==> src/rtl/detector_pkg.sv <==
// detector_pkg: shared FSM state type, detector pattern and default widths for the 1011 stream controller
package detector_pkg;
  typedef enum logic [2:0] {IDLE, CLR, SHIFT, DRAIN, REPORT} state_t;
  localparam logic [3:0] PATTERN = 4'b1011;
  localparam int WORD_W_DEF = 8;
  localparam int CNT_W_DEF = 4;
endpackage

==> src/rtl/bit_serializer.sv <==
// bit_serializer: parallel-load MSB-first shift register with a down-counting bit index
// Ports: clk/reset (sync, active-high); load captures word_in; shift_en shifts left one bit;
//        serial_out is the current MSB; last_bit flags the bit at index 0.
module bit_serializer #(
  parameter int WORD_W = 8
) (
  input  logic              clk,
  input  logic              reset,
  input  logic              load,
  input  logic              shift_en,
  input  logic [WORD_W-1:0] word_in,
  output logic              serial_out,
  output logic              last_bit
);
  localparam int IW = $clog2(WORD_W);
  logic [WORD_W-1:0] sr_q, sr_d;
  logic [IW-1:0] idx_q, idx_d;
  always_comb begin
    sr_d = load ? word_in : shift_en ? {sr_q[WORD_W-2:0], 1'b0} : sr_q;
    idx_d = load ? IW'(WORD_W - 1) : shift_en ? idx_q - 1'b1 : idx_q;
  end
  always_ff @(posedge clk) begin
    if (reset) begin
      sr_q <= '0;
      idx_q <= '0;
    end else begin
      sr_q <= sr_d;
      idx_q <= idx_d;
    end
  end
  assign serial_out = sr_q[WORD_W-1];
  assign last_bit = idx_q == '0;
endmodule

==> src/rtl/detector_stream_ctrl.sv <==
// detector_stream_ctrl: feeds words MSB-first into a hybrid 1011 detector and reports per-word match counts
// Ports: clk/reset (sync, active-high); word_in/word_valid/word_ready producer handshake;
//        det_reset/det_din/det_mealy/det_moore detector link; match_count/count_valid/consist_err report.
module detector_stream_ctrl
  import detector_pkg::*;
#(
  parameter int WORD_W = WORD_W_DEF,
  parameter int CNT_W = CNT_W_DEF
) (
  input  logic              clk,
  input  logic              reset,
  input  logic [WORD_W-1:0] word_in,
  input  logic              word_valid,
  output logic              word_ready,
  output logic              det_reset,
  output logic              det_din,
  input  logic              det_mealy,
  input  logic              det_moore,
  output logic [CNT_W-1:0]  match_count,
  output logic              count_valid,
  output logic              consist_err
);
  localparam logic [CNT_W-1:0] CNT_MAX = '1;
  state_t state_q, state_d;
  logic [CNT_W-1:0] mealy_q, mealy_d, moore_q, moore_d, match_count_q, match_count_d;
  logic count_valid_q, count_valid_d, consist_err_q, consist_err_d;
  logic accept, shifting, draining, serial_out, last_bit;
  assign accept = state_q == IDLE && word_valid;
  assign shifting = state_q == SHIFT;
  assign draining = state_q == DRAIN;
  bit_serializer #(.WORD_W(WORD_W)) u_ser (
    .clk        (clk),
    .reset      (reset),
    .load       (accept),
    .shift_en   (shifting),
    .word_in    (word_in),
    .serial_out (serial_out),
    .last_bit   (last_bit)
  );
  // Report registers load on the DRAIN->REPORT edge so they are already valid while count_valid is high;
  // the Moore side uses moore_d to include a hit on the final bit sampled during DRAIN.
  always_comb begin
    state_d = state_q == IDLE  ? (word_valid ? CLR : IDLE) :
              state_q == CLR   ? SHIFT :
              state_q == SHIFT ? (last_bit ? DRAIN : SHIFT) :
              state_q == DRAIN ? REPORT : IDLE;
    mealy_d = accept ? '0 : (shifting && det_mealy && mealy_q != CNT_MAX) ? mealy_q + 1'b1 : mealy_q;
    moore_d = accept ? '0 : ((shifting || draining) && det_moore && moore_q != CNT_MAX) ? moore_q + 1'b1 : moore_q;
    count_valid_d = draining;
    match_count_d = draining ? mealy_q : match_count_q;
    consist_err_d = draining ? mealy_q != moore_d : consist_err_q;
  end
  always_ff @(posedge clk) begin
    if (reset) begin
      state_q <= IDLE;
      mealy_q <= '0;
      moore_q <= '0;
      match_count_q <= '0;
      count_valid_q <= 1'b0;
      consist_err_q <= 1'b0;
    end else begin
      state_q <= state_d;
      mealy_q <= mealy_d;
      moore_q <= moore_d;
      match_count_q <= match_count_d;
      count_valid_q <= count_valid_d;
      consist_err_q <= consist_err_d;
    end
  end
  assign word_ready = state_q == IDLE;
  assign det_reset = reset || state_q == CLR;
  assign det_din = shifting && serial_out;
  assign match_count = match_count_q;
  assign count_valid = count_valid_q;
  assign consist_err = consist_err_q;
endmodule

==> config.mk <==
export PLATFORM = asap7
export DESIGN_NAME = detector_stream_ctrl
export DESIGN_NICKNAME = d
export VERILOG_FILES = /design/src/rtl/detector_pkg.sv /design/src/rtl/bit_serializer.sv /design/src/rtl/detector_stream_ctrl.sv
export SDC_FILE = /design/constraint.sdc
export NUM_CORES = 1
export LEC_CHECK = 0
export BUFFER_PORTS_ARGS = -buffer_cell BUFx2_ASAP7_75t_R
export CORE_ASPECT_RATIO = 0.6
export CORE_UTILIZATION = 57
export CORNER = TC
export CTS_BUF_LIST = BUFx16f_ASAP7_75t_R
export CTS_CLUSTER_SIZE = 25
export DETAILED_ROUTE_END_ITERATION = 12
export PLACE_DENSITY = 0.78
export SLEW_MARGIN = 15
export SYNTH_ARGS = -nofsm -noshare
export SYNTH_HDL_FRONTEND = slang
export SYNTH_HIERARCHICAL = 1
export SYNTH_MINIMUM_KEEP_SIZE = 0
export SYNTH_SLANG_ARGS = --single-unit
==> constraint.sdc <==
# times in ps, capacitances in fF
create_clock -name clk -period 705 [get_ports clk]
set_input_delay 0 -clock clk [delete_from_list [all_inputs] [get_ports clk]]
set_output_delay 0 -clock clk [all_outputs]
set_load 1 [all_outputs]
After elaboration in Yosys (flattened, before gate mapping):

Cells that the tools add are included.

* register bits: 28
* input port bits: 13
* output and inout bits: 9
* logic and storage cells: 41

* add/sub/neg operators: 3
* eq/ne operators: 6
* muxes and demuxes: 12
* reductions and logical operators: 12

Operators by type and width (number)
* 2-to-1 mux 3 bit: 6
* 2-to-1 mux 8 bit: 2
* adder 4 x 1 -> 4 bit, second input constant: 2
* 2-to-1 mux 4 bit: 2
* != test 4 bit, second input constant: 2
* == test 3 x 2 -> 1 bit, second input constant: 2
* logical AND 1 bit: 6
* zero test 3 bit: 2
* != test 4 bit: 1
* == test 3 x 1 -> 1 bit, second input constant: 1
* subtractor 3 x 1 -> 3 bit, second input constant: 1
* logical OR 1 bit: 2
* 2-to-1 mux 1 bit: 2
* nonzero test 2 bit: 1
* OR reduction 2 bit: 1

Longest topological paths before layout:

Gate-level depths: netlist of run 1.

* word-level depth: 7
* mapped depth: 9
* mapped depth without buffers: 6

Modules after synthesis:

The synthesis of run 1 kept the hierarchy.

Modules (own cells, without submodules)
* detector_stream_ctrl: instances 1, cells each 112, area an instance 14.011 um^2
* bit_serializer: instances 1, cells each 63, area an instance 8.398 um^2

Least setup slack after synthesis of run 1:

OpenSTA, ideal clock, no wires.

* path kind: reg-to-reg
* start point: reg moore_q[0]
* end point: reg consist_err_q, in the netlist consist_err
* library setup time: 21.4 ps
* arrival time: 241.3 ps
* data required time: 683.6 ps
* setup slack: 442.2 ps
* cell stages (with the launch flop): 7
* path buffers: 0
* clock period less this slack: 262.8 ps
* cells stage by stage: DFFHQNx1 -> OR3x1 -> OR4x1 -> OR2x2 -> OA211x2 -> XOR2x2 -> AOI221x1

* longest elaborated chain between the ends: 5
* elaborated cells between the ends (all ways): 6
* classes of those cells: add/sub (1); eq/ne (2); mux (2); reduce/logical (1)

Ends and longest elaborated chain
* start, declared: line detector_stream_ctrl.sv:25 `logic [CNT_W-1:0] mealy_q, mealy_d, moore_q, moore_d, match_count_q, match_count_d;`
* start signal, assigned: line detector_stream_ctrl.sv:64 `moore_q <= moore_d;`
* branches (longest 2 deep; another with adder 4 x 1 -> 4 bit)
* 2-to-1 mux 4 bit (*) (2 in a row): line detector_stream_ctrl.sv:48 `moore_d = accept ? '0 : ((shifting || draining) && det_moore && moore_q != CNT_MAX) ? moore_q + 1'b1 : moore_q ...`
* != test 4 bit (*): line detector_stream_ctrl.sv:51 `consist_err_d = draining ? mealy_q != moore_d : consist_err_q;`
* end signal, assigned: line detector_stream_ctrl.sv:67 `consist_err_q <= consist_err_d;`
* end, declared: line detector_stream_ctrl.sv:26 `logic count_valid_q, count_valid_d, consist_err_q, consist_err_d;`

Mark *: on every way between the ends.
A chain may end at the register's enable or synchronous reset.

Final worst setup path of run 1:

* start point: reg state_q[1]
* end point: reg mealy_q[2]

* longest elaborated chain between the ends: 3
* elaborated cells between the ends (all ways): 6
* classes of those cells: eq/ne (1); reduce/logical (5)

Ends and longest elaborated chain
* start, declared: line detector_stream_ctrl.sv:24 `state_t state_q, state_d;`
* start signal, assigned: line detector_stream_ctrl.sv:62 `state_q <= state_d;`
* == test 3 x 2 -> 1 bit or zero test 3 bit (tied branches): line detector_stream_ctrl.sv:29, detector_stream_ctrl.sv:28
* logical AND 1 bit, on equally long branches: line detector_stream_ctrl.sv:47, detector_stream_ctrl.sv:28
* logical AND 1 bit or OR reduction 2 bit (tied branches)
* end signal, assigned: line detector_stream_ctrl.sv:63 `mealy_q <= mealy_d;`
* end, declared: line detector_stream_ctrl.sv:25

Parallel ways exist; a longest one is shown, timed or not.

==> results.py, run 1 <==
metrics = {
    "route": {
        "m2_length_um": 166,
        "drt_pre_antenna_iters": 4,
        "wl_m4_um": 41,
        "routed_wl_um": 382,
        "vias": 1496,
        "drt_iter0_markers": 42,
        "viasPerCell": 6.59,
        "wl_m3_um": 159,
        "postRouteAntennaNets": 0,
        "drc": 0,
        "wl_per_cell_um": 1.68,
    },
    "synthesis": {
        "ys_warn_count": 33,
        "synth-xor-area-share": 0.0455,
        "synth.avg_cell_area_um2": 0.128,
        "yosysTopAreaCell": "DFFHQNx1",
        "synth_adder_area_share": 0,
        "synthTopCellsByArea": "DFFHQNx1 (36%), OA211x2 (7.3%), AND2x2 (6.2%)",
        "synth_comb_area_leader": "simple AND/OR/NAND/NOR gates",
        "synth-async-reset-ratio": 0,
        "ys_ff_latch": 28,
        "synthCells": 175,
        "syn_area_um2": 22.4,
        "synth.distinct_cells": 29,
        "ys_seq_area_frac": 0.364,
        "synth_common_cells": "DFFHQNx1 (28), INVx1 (28), AND2x2 (16), OA211x2 (14), NAND2x1 (13)",
        "synth_top_area_frac": 0.364,
        "synth_nets": 188,
        "synthFlopType": "DFFHQNx1",
        "synthSimpleGateAreaFrac": 0.255,
        "synth_compound_area_frac": 0.217,
    },
    "clocking": {
        "holdBufCountCts": 4,
        "clk_latency_ps": 39,
        "cts_made_buffers": 3,
        "cts_tree": "done",
        "clock-sinks": 28,
        "clockBufferDepth": 2,
        "h-tree-depth": 1,
        "clk_pin_slew_ps": 13,
        "ctsResizeCount": 0,
        "postCtsSetupRepairBufs": 0,
        "root_buffer": "BUFx16f",
    },
    "floorplan": {
        "num_io_pins": 22,
        "die_area_um2": 69.2,
        "row_count": 17,
        "start_util": 0.607,
        "dieHeight_um": 6.86,
        "coreArea_um2": 36.9,
        "die_x_um": 10.1,
    },
    "pwr": {
        "power_density_mw_per_mm2": 5300,
        "p_leak_nw": 23.1,
        "max-vdd-ir-drop_uv": 1800,
    },
    "final_layout": {
        "syn2layout_area_growth_pct": 10.8,
        "drive_above_1_share": 0.430,
        "n_antenna_cell": 0,
        "n_fill_cell": 204,
        "nets": 207,
    },
    "run": {
        "drv_cap": 0,
    },
    "grt": {
        "grt_pass1_wl_um": 639,
        "overflow": 0,
        "grt_max_degree": 23,
        "grt_usage": 0.0724,
        "grt_pass1_vias": 1382,
    },
    "status": {
        "outcome": "complete, no violations",
    },
    "placement": {
        "dpl.hpwl_um": 284,
        "gp_congestion": 0.527,
        "dpl_worst_slack_ps": 363,
        "portBuffers": 21,
    },
    "setup_path": {
        "path_cells": "INVx1, AND3x1, NAND2x2, OR2x2, OR4x1, AND3x1",
        "end_kind": "flip-flop",
        "cp_common_cell": "AND3x1",
        "cp.arrival_ps": 378,
        "cp_top_family": "simple AND/OR/NAND/NOR gates",
        "critPathSlowestCell": "AND3x1",
        "cpPeakStageDelay_ps": 106,
        "startpoint_type": "flip-flop",
        "critical_path_class": "reg2reg",
        "cp_max_fo": 21,
        "cp_num_buf_inv": 1,
        "critPathRequiredTime_ps": 740,
    },
    "sta": {
        "fin_ws_ps": 362,
        "setup_viol": 0,
        "finalCritPeriodShare": 0.487,
        "hold_viol": 0,
        "final.setup.tns_ps": 0,
        "fmax_mhz": 2910,
        "fin_skew_ps": 2.85,
        "slew_headroom": 0.392,
        "tightest_slew_ps": 195,
        "drv_slew": 0,
        "rsz0062_at_grt": "no",
        "layout_min_cycle_time_ps": 343,
    },
    "min_path": {
        "hold_path.class": "in2reg",
    },
}
worst min-delay path: cells and delay by family:
| family | cells | cell delay, ps |
|---|---|---|
| buffers and inverters | 1 | 14 |
| AO/OA/AOI/OAI | 1 | 22 |
| AND/OR/NAND/NOR | 1 | 17 |
layer usage:
layer / vias to the layer above / GRT usage / share of wire
M1: 611 / - / -
M2: 788 / 0.178 / 0.43
M3: 82 / 0.122 / 0.42
M4: 15 / 0.0291 / 0.11
M5: 0 / 0.0286 / 0.037
M6: 0 / 0 / 0
M7: - / 0 / 0
state kept, by name, summed over array words and instances, names as in the netlist:
register,cells
consist_err,1
count_valid,1
match_count,4
mealy_q,4
moore_q,4
state_q,3
u_ser/idx_q,3
u_ser/sr_q,8
power breakdown:
part           leakage (nW)  switching [mW]  internal (mW)
sequential             6.22         0.00385         0.0536
combinational          15.3          0.0121         0.0143
clock                  1.61          0.0175         0.0301
total                  23.1          0.0334         0.0981
logic make-up (layout without fill, tap and decap cells):
logic type | count (synthesis) | count (layout)
buf+inv | 39 | 57
xor+xnor | 6 | 6
compound gates | 40 | 40
simple gates | 62 | 62
flops | 28 | 28
metrics by stage:
stage               cells  instance area, um^2  power [mW]   util  hold WS (ps)
finish                227                 24.8       0.132  0.672          3.13
global route          227                 24.8       0.135  0.672          2.81
CTS                   227                 24.8       0.132  0.672          2.74
detailed placement    219                 23.5      0.0845  0.636          26.7
global placement      219                 23.5      0.0839  0.636          26.5
floorplan             175                 22.4      0.0838      -         -5.29
cell usage in the layout (no fill, tap or decap), drive strengths merged:
cell type / synthesis / layout
AOI211: 4 / 4
BUF: 11 / 28
AND4: 3 / 3
OA211: 14 / 14
OR4: 3 / 3
AND2: 16 / 16
OR2: 5 / 5
NOR2: 3 / 3
NAND2: 15 / 15
OAI21: 1 / 1
DFFHQN: 28 / 28
AND3: 8 / 8
AOI21: 3 / 3
INV: 28 / 29
AO21: 3 / 3
XOR2: 2 / 2
XNOR2: 4 / 4
AND5: 2 / 2
AOI221: 1 / 1
OR3: 7 / 7
OA21: 12 / 12
OA31: 1 / 1
AO221: 1 / 1
final cells by class:
class	instances	area, um^2	share of cell area
inverter	28	1.22	0.0493
tap	34	0.991	0.0399
sequential	28	8.16	0.329
clock inverter	1	0.0729	0.00294
clock buffer	3	0.962	0.0388
timing repair buffer	25	1.82	0.0734
multi-input combinational	108	11.6	0.467
final timing paths:
check	start	end	slack [ps]	depth (start not counted)
worst min register to register	consist_err	consist_err	63	1
worst min-delay path	word_in[2]	u_ser/sr_q[2]	3	3
worst max register to register	state_q[1]	mealy_q[2]	362	6
worst max-delay path	state_q[1]	mealy_q[2]	362	6
Power figures use the tool's default switching activity.
==> inputs of run 2 (changes only) <==
==> constraint.sdc (replaced) <==
# times in ps, capacitances in fF
create_clock -name clk -period 325 [get_ports clk]
set_input_delay 0 -clock clk [delete_from_list [all_inputs] [get_ports clk]]
set_output_delay 0 -clock clk [all_outputs]
set_load 1 [all_outputs]
==> run 2 against run 1 <==
Against the previous run: via count rose by 1.3%; first-iteration DRC count fell by 33%; worst hold slack improved by 0.65 ps; setup slack got worse by 330 ps; register-to-register slack got worse by 330 ps; die area did not move; critical path type is now reg2out; critical endpoint is now det_din; highest routed layer unchanged.
==> results.py, run 2 (same netlist as run 1, synthesis figures left out) <==
metrics = {
    "setup_path": {
        "cp_max_fo": 16,
        "startpoint": "state_q[1]",
        "critical_path_class": "reg2out",
        "end_kind": "output port",
        "r2r_setup_slack_ps": 36,
        "r2r-start": "state_q[1]",
        "r2r-end": "u_ser/sr_q[3]",
        "r2r_cells": 5,
        "startpoint_type": "flip-flop",
        "cp.arrival_ps": 294,
        "critPathRequiredTime_ps": 325,
    },
    "grt": {
        "overflow": 0,
        "grt_usage": 0.0696,
        "grt_max_degree": 17,
        "grt_pass1_vias": 1390,
        "grt_pass1_wl_um": 626,
    },
    "final_layout": {
        "final_cell_mix": "INVx1 (28), DFFHQNx1 (28), BUFx2 (25), AND2x2 (16), OA211x2 (14)",
        "drive_above_1_share": 0.442,
        "n_antenna_cell": 0,
        "syn2layout_area_growth_pct": 12.3,
        "regMostFlops": "u_ser/sr_q",
        "nets": 211,
        "largest_reg_flops": 8,
    },
    "sta": {
        "slew_headroom": 0.761,
        "fmax_mhz": 3400,
        "finalCritPeriodShare": 0.904,
        "layout_min_cycle_time_ps": 294,
        "rsz0062_at_grt": "no",
        "tightest_slew_ps": 76.6,
        "drv_slew": 0,
        "final.setup.tns_ps": 0,
        "hold_slack_ps": 3.78,
        "hold_viol": 0,
        "fin_skew_ps": 2.40,
        "setup_viol": 0,
    },
    "min_path": {
        "holdPathEnd": "u_ser/sr_q[1]",
        "holdCritStartpoint": "word_in[1]",
        "hold_path.class": "in2reg",
        "min_delay_path_depth": 3,
    },
    "route": {
        "viasPerCell": 6.56,
        "postRouteAntennaNets": 0,
        "routed_wl_um": 373,
        "drt_iter0_markers": 28,
        "vias": 1516,
        "drt_pre_antenna_iters": 4,
        "wl_per_cell_um": 1.61,
        "drc": 0,
    },
    "pwr": {
        "power_density_mw_per_mm2": 11300,
        "max-vdd-ir-drop_uv": 3850,
        "p_leak_nw": 23.7,
    },
    "clocking": {
        "cts_made_buffers": 3,
        "root_buffer": "BUFx16f",
        "clockBufferDepth": 2,
        "clk_latency_ps": 38,
        "clk_pin_slew_ps": 12,
        "clock-sinks": 28,
        "h-tree-depth": 1,
        "postCtsSetupRepairBufs": 0,
        "cts_tree": "done",
        "holdBufCountCts": 4,
        "ctsResizeCount": 0,
    },
    "floorplan": {
        "die_area_um2": 69.2,
        "coreArea_um2": 36.9,
        "row_count": 17,
        "start_util": 0.607,
        "dieHeight_um": 6.86,
        "die_x_um": 10.1,
        "num_io_pins": 22,
    },
    "placement": {
        "dpl.hpwl_um": 290,
        "gp_congestion": 0.527,
        "portBuffers": 21,
    },
    "status": {
        "outcome": "complete, no violations",
    },
    "run": {
        "drv_cap": 0,
    },
}
run 2: metal layers:
metal | wire (um) | vias up | share of wire | GRT usage
M1 | - | 620 | - | -
M2 | 164 | 778 | 0.44 | 0.186
M3 | 151 | 104 | 0.40 | 0.112
M4 | 47 | 14 | 0.13 | 0.0303
M5 | 8 | 0 | 0.021 | 0.0152
M6 | 0 | 0 | 0 | 0
M7 | 0 | - | 0 | 0
run 2: per-stage QoR:
stage | cells | total power [mW] | area, um^2 | util | setup slack, ps
floorplan | 175 | 0.182 | 22.4 | - | 62.2
global placement | 223 | 0.184 | 23.9 | 0.646 | 44.9
detailed placement | 223 | 0.185 | 23.9 | 0.646 | 43.0
CTS | 231 | 0.285 | 25.2 | 0.681 | 33.3
global route | 231 | 0.291 | 25.2 | 0.681 | 21.9
finish | 231 | 0.285 | 25.2 | 0.681 | 31.1
run 2: worst max-delay path by stage:
stage                    endpoint
floorplan             consist_err
global placement    u_ser/sr_q[2]
detailed placement  u_ser/sr_q[2]
CTS                       det_din
global route              det_din
finish                    det_din
run 2: critical path, cell delays in order, from the launching register on:
cell and delay, ps:
DFFHQNx1 73, INVx1 34, AND3x1 53, BUFx3 47, AND2x2 29, BUFx2 18
run 2: final cells by class:
cell class / count / area (um^2)
Fill cell: 180 / 11.8
Multi-Input combinational cell: 108 / 11.6
Sequential cell: 28 / 8.16
Timing Repair Buffer: 29 / 2.17
Inverter: 28 / 1.22
Tap cell: 34 / 0.991
Clock buffer: 3 / 0.962
Clock inverter: 1 / 0.0583
run 2: report_power, final:
| part | total (mW) | internal, mW | switching, mW | leakage, nW |
|---|---|---|---|---|
| clock network | 0.102 | 0.0649 | 0.0371 | 1.59 |
| registers | 0.124 | 0.116 | 0.00770 | 6.22 |
| logic | 0.0591 | 0.0320 | 0.0270 | 15.9 |
==> inputs of run 3 (changes only) <==
--- a/config.mk
+++ b/config.mk
@@ -7,12 +7,13 @@
 export LEC_CHECK = 0
 export BUFFER_PORTS_ARGS = -buffer_cell BUFx2_ASAP7_75t_R
 export CORE_ASPECT_RATIO = 0.6
-export CORE_UTILIZATION = 57
+export CORE_UTILIZATION = 52
 export CORNER = TC
 export CTS_BUF_LIST = BUFx16f_ASAP7_75t_R
 export CTS_CLUSTER_SIZE = 25
 export DETAILED_ROUTE_END_ITERATION = 12
-export PLACE_DENSITY = 0.78
+export PLACE_DENSITY = 0.75
+export SETUP_SLACK_MARGIN = 30.0
 export SLEW_MARGIN = 15
 export SYNTH_ARGS = -nofsm -noshare
 export SYNTH_HDL_FRONTEND = slang
==> constraint.sdc (replaced) <==
# times in ps, capacitances in fF
create_clock -name clk -period 250 [get_ports clk]
set_input_delay 0 -clock clk [delete_from_list [all_inputs] [get_ports clk]]
set_output_delay 0 -clock clk [all_outputs]
set_load 1 [all_outputs]
==> run 3 against run 2 <==
Against the previous run: the flow now finishes with violations (negative setup slack); wire length rose by 7.8%; count of clock-buffer cells in the layout did not move; critical path depth rose by 1; sequential cell count did not move; sequential share of layout area fell by 3.8 points; design area rose by 13%; combinational power rose by 76%; worst hold slack got worse by 1.9 ps; critical path type is now reg2reg; highest routed layer unchanged.
==> results.py, run 3 (same netlist as run 1, synthesis figures left out) <==
metrics = {
    "grt": {
        "grt_pass1_wl_um": 676,
        "grt_pass1_vias": 1548,
        "grt_max_degree": 16,
        "overflow": 0,
        "grt_usage": 0.0704,
    },
    "sta": {
        "fin_ws_ps": -9.25,
        "hold_viol": 0,
        "finalCritPeriodShare": 1.04,
        "hold_slack_ps": 1.89,
        "setup_viol": 1,
        "final.setup.tns_ps": -9.25,
        "fin_skew_ps": 2.31,
        "slew_headroom": 0.773,
        "layout_min_cycle_time_ps": 259,
        "rsz0062_at_grt": "yes",
        "tightest_slew_ps": 72.5,
        "fmax_mhz": 3860,
        "drv_slew": 0,
    },
    "placement": {
        "gp_congestion": 0.510,
        "dpl.hpwl_um": 302,
        "placedCellCount": 239,
        "dpl_worst_slack_ps": -10.9,
        "portBuffers": 21,
    },
    "final_layout": {
        "largest_reg_flops": 8,
        "n_antenna_cell": 0,
        "nets": 230,
        "regMostFlops": "u_ser/sr_q",
        "drive_above_1_share": 0.546,
        "final_cells": 252,
        "syn2layout_area_growth_pct": 27.3,
        "final_util": 0.697,
        "final_cell_mix": "DFFHQNx1 (28), INVx1 (25), BUFx2 (22), BUFx3 (16)",
        "final_common_cell": "DFFHQNx1",
    },
    "clocking": {
        "clockBufferDepth": 2,
        "cts_tree": "done",
        "cts_made_buffers": 3,
        "clk_pin_slew_ps": 14,
        "clock-sinks": 28,
        "clk_latency_ps": 38,
        "root_buffer": "BUFx16f",
        "h-tree-depth": 1,
    },
    "floorplan": {
        "row_count": 18,
        "coreArea_um2": 40.9,
        "die_x_um": 10.5,
        "start_util": 0.547,
        "dieHeight_um": 7.08,
        "die_area_um2": 74.2,
        "num_io_pins": 22,
    },
    "setup_path": {
        "cp.arrival_ps": 288,
        "r2r-start": "moore_q[2]",
        "critical_path_class": "reg2reg",
        "r2r_setup_slack_ps": -9,
        "cp_top_family": "simple AND/OR/NAND/NOR gates",
        "cp_num_buf_inv": 0,
        "cp_max_fo": 4,
        "cpPeakStageDelay_ps": 61,
        "startpoint": "moore_q[2]",
        "critPathSlowestCell": "DFFHQNx1",
        "critPathRequiredTime_ps": 279,
        "end_kind": "flip-flop",
        "path_cells": "OR3x1, OR4x1, OR2x2, OA211x2, XOR2x2, AOI221x1",
        "startpoint_type": "flip-flop",
    },
    "route": {
        "drt_pre_antenna_iters": 2,
        "postRouteAntennaNets": 0,
        "vias": 1594,
        "wl_m4_um": 35,
        "wl_per_cell_um": 1.60,
        "viasPerCell": 6.33,
        "drt_iter0_markers": 31,
        "drc": 0,
        "routed_wl_um": 402,
        "m2_length_um": 165,
        "wl_m3_um": 185,
    },
    "status": {
        "violations": "negative setup slack",
        "outcome": "finished with violations",
    },
    "run": {
        "drv_cap": 0,
    },
    "min_path": {
        "holdCritStartpoint": "reset",
        "hold_path.class": "in2reg",
    },
    "pwr": {
        "max-vdd-ir-drop_uv": 5390,
        "p_leak_nw": 30.8,
        "power_density_mw_per_mm2": 13900,
    },
}
-- run 3: cell types whose count changed in the layout (fill, tap and decap cells not counted), moves of 3 or more --
cell     change
AND3x1       -3
AND3x4       +3
BUFx2        -3
BUFx3       +12
BUFx6f       +8
INVx1        -3
NAND2x1      -5
NAND2x2      +5
-- run 3: per-layer routing --
layer	up-vias	track usage	share of wire
M4	19	0.0266	0.087
M2	836	0.163	0.41
M1	657	-	-
M5	0	0.0188	0.037
M6	0	0	0
M7	-	0	0
M3	82	0.136	0.46
-- run 3: tightest hold or removal path: stages --
cell,delay (ps)
BUFx2,13
BUFx2,26
AOI21x1,12
-- run 3: metrics by stage --
stage,cell area [um^2],power (mW)
2_1_floorplan,22.5,0.238
3_3_place_gp,25.4,0.248
3_5_place_dp,25.4,0.250
4_1_cts,28.2,0.394
5_1_grt,28.5,0.405
6_report,28.5,0.396
-- run 3: final timing paths --
check | to | cells past startpoint
max reg2reg | consist_err | 6
min | u_ser/sr_q[0] | 3
max | consist_err | 6
min reg2reg | consist_err | 1
-- run 3: final cells by class --
| cell class | instances | area (um^2) |
|---|---|---|
| clock buffers | 3 | 0.962 |
| clock inverters | 1 | 0.0583 |
| fillers | 195 | 12.4 |
| inverters | 28 | 1.31 |
| multi-input cells | 108 | 12.5 |
| flip-flops and latches | 28 | 8.16 |
| well taps | 36 | 1.05 |
| repair buffers | 48 | 4.53 |
-- run 3: repair_timing --
item	CTS	global route
endpoints found under the hold margin	2	0
setup buffers	6	0
hold buffers	2	0
endpoints found under the setup margin	19	20
pin swaps	11	5
cloned	1	0
gates resized for setup	21	6
-- run 3: report_power, final --
part / switching [mW] / leakage (nW) / internal [mW] / total, mW
combinational: 0.0439 / 23.0 / 0.0597 / 0.104
clock: 0.0459 / 1.59 / 0.0844 / 0.130
sequential: 0.0106 / 6.22 / 0.151 / 0.162
total: 0.100 / 30.8 / 0.295 / 0.396
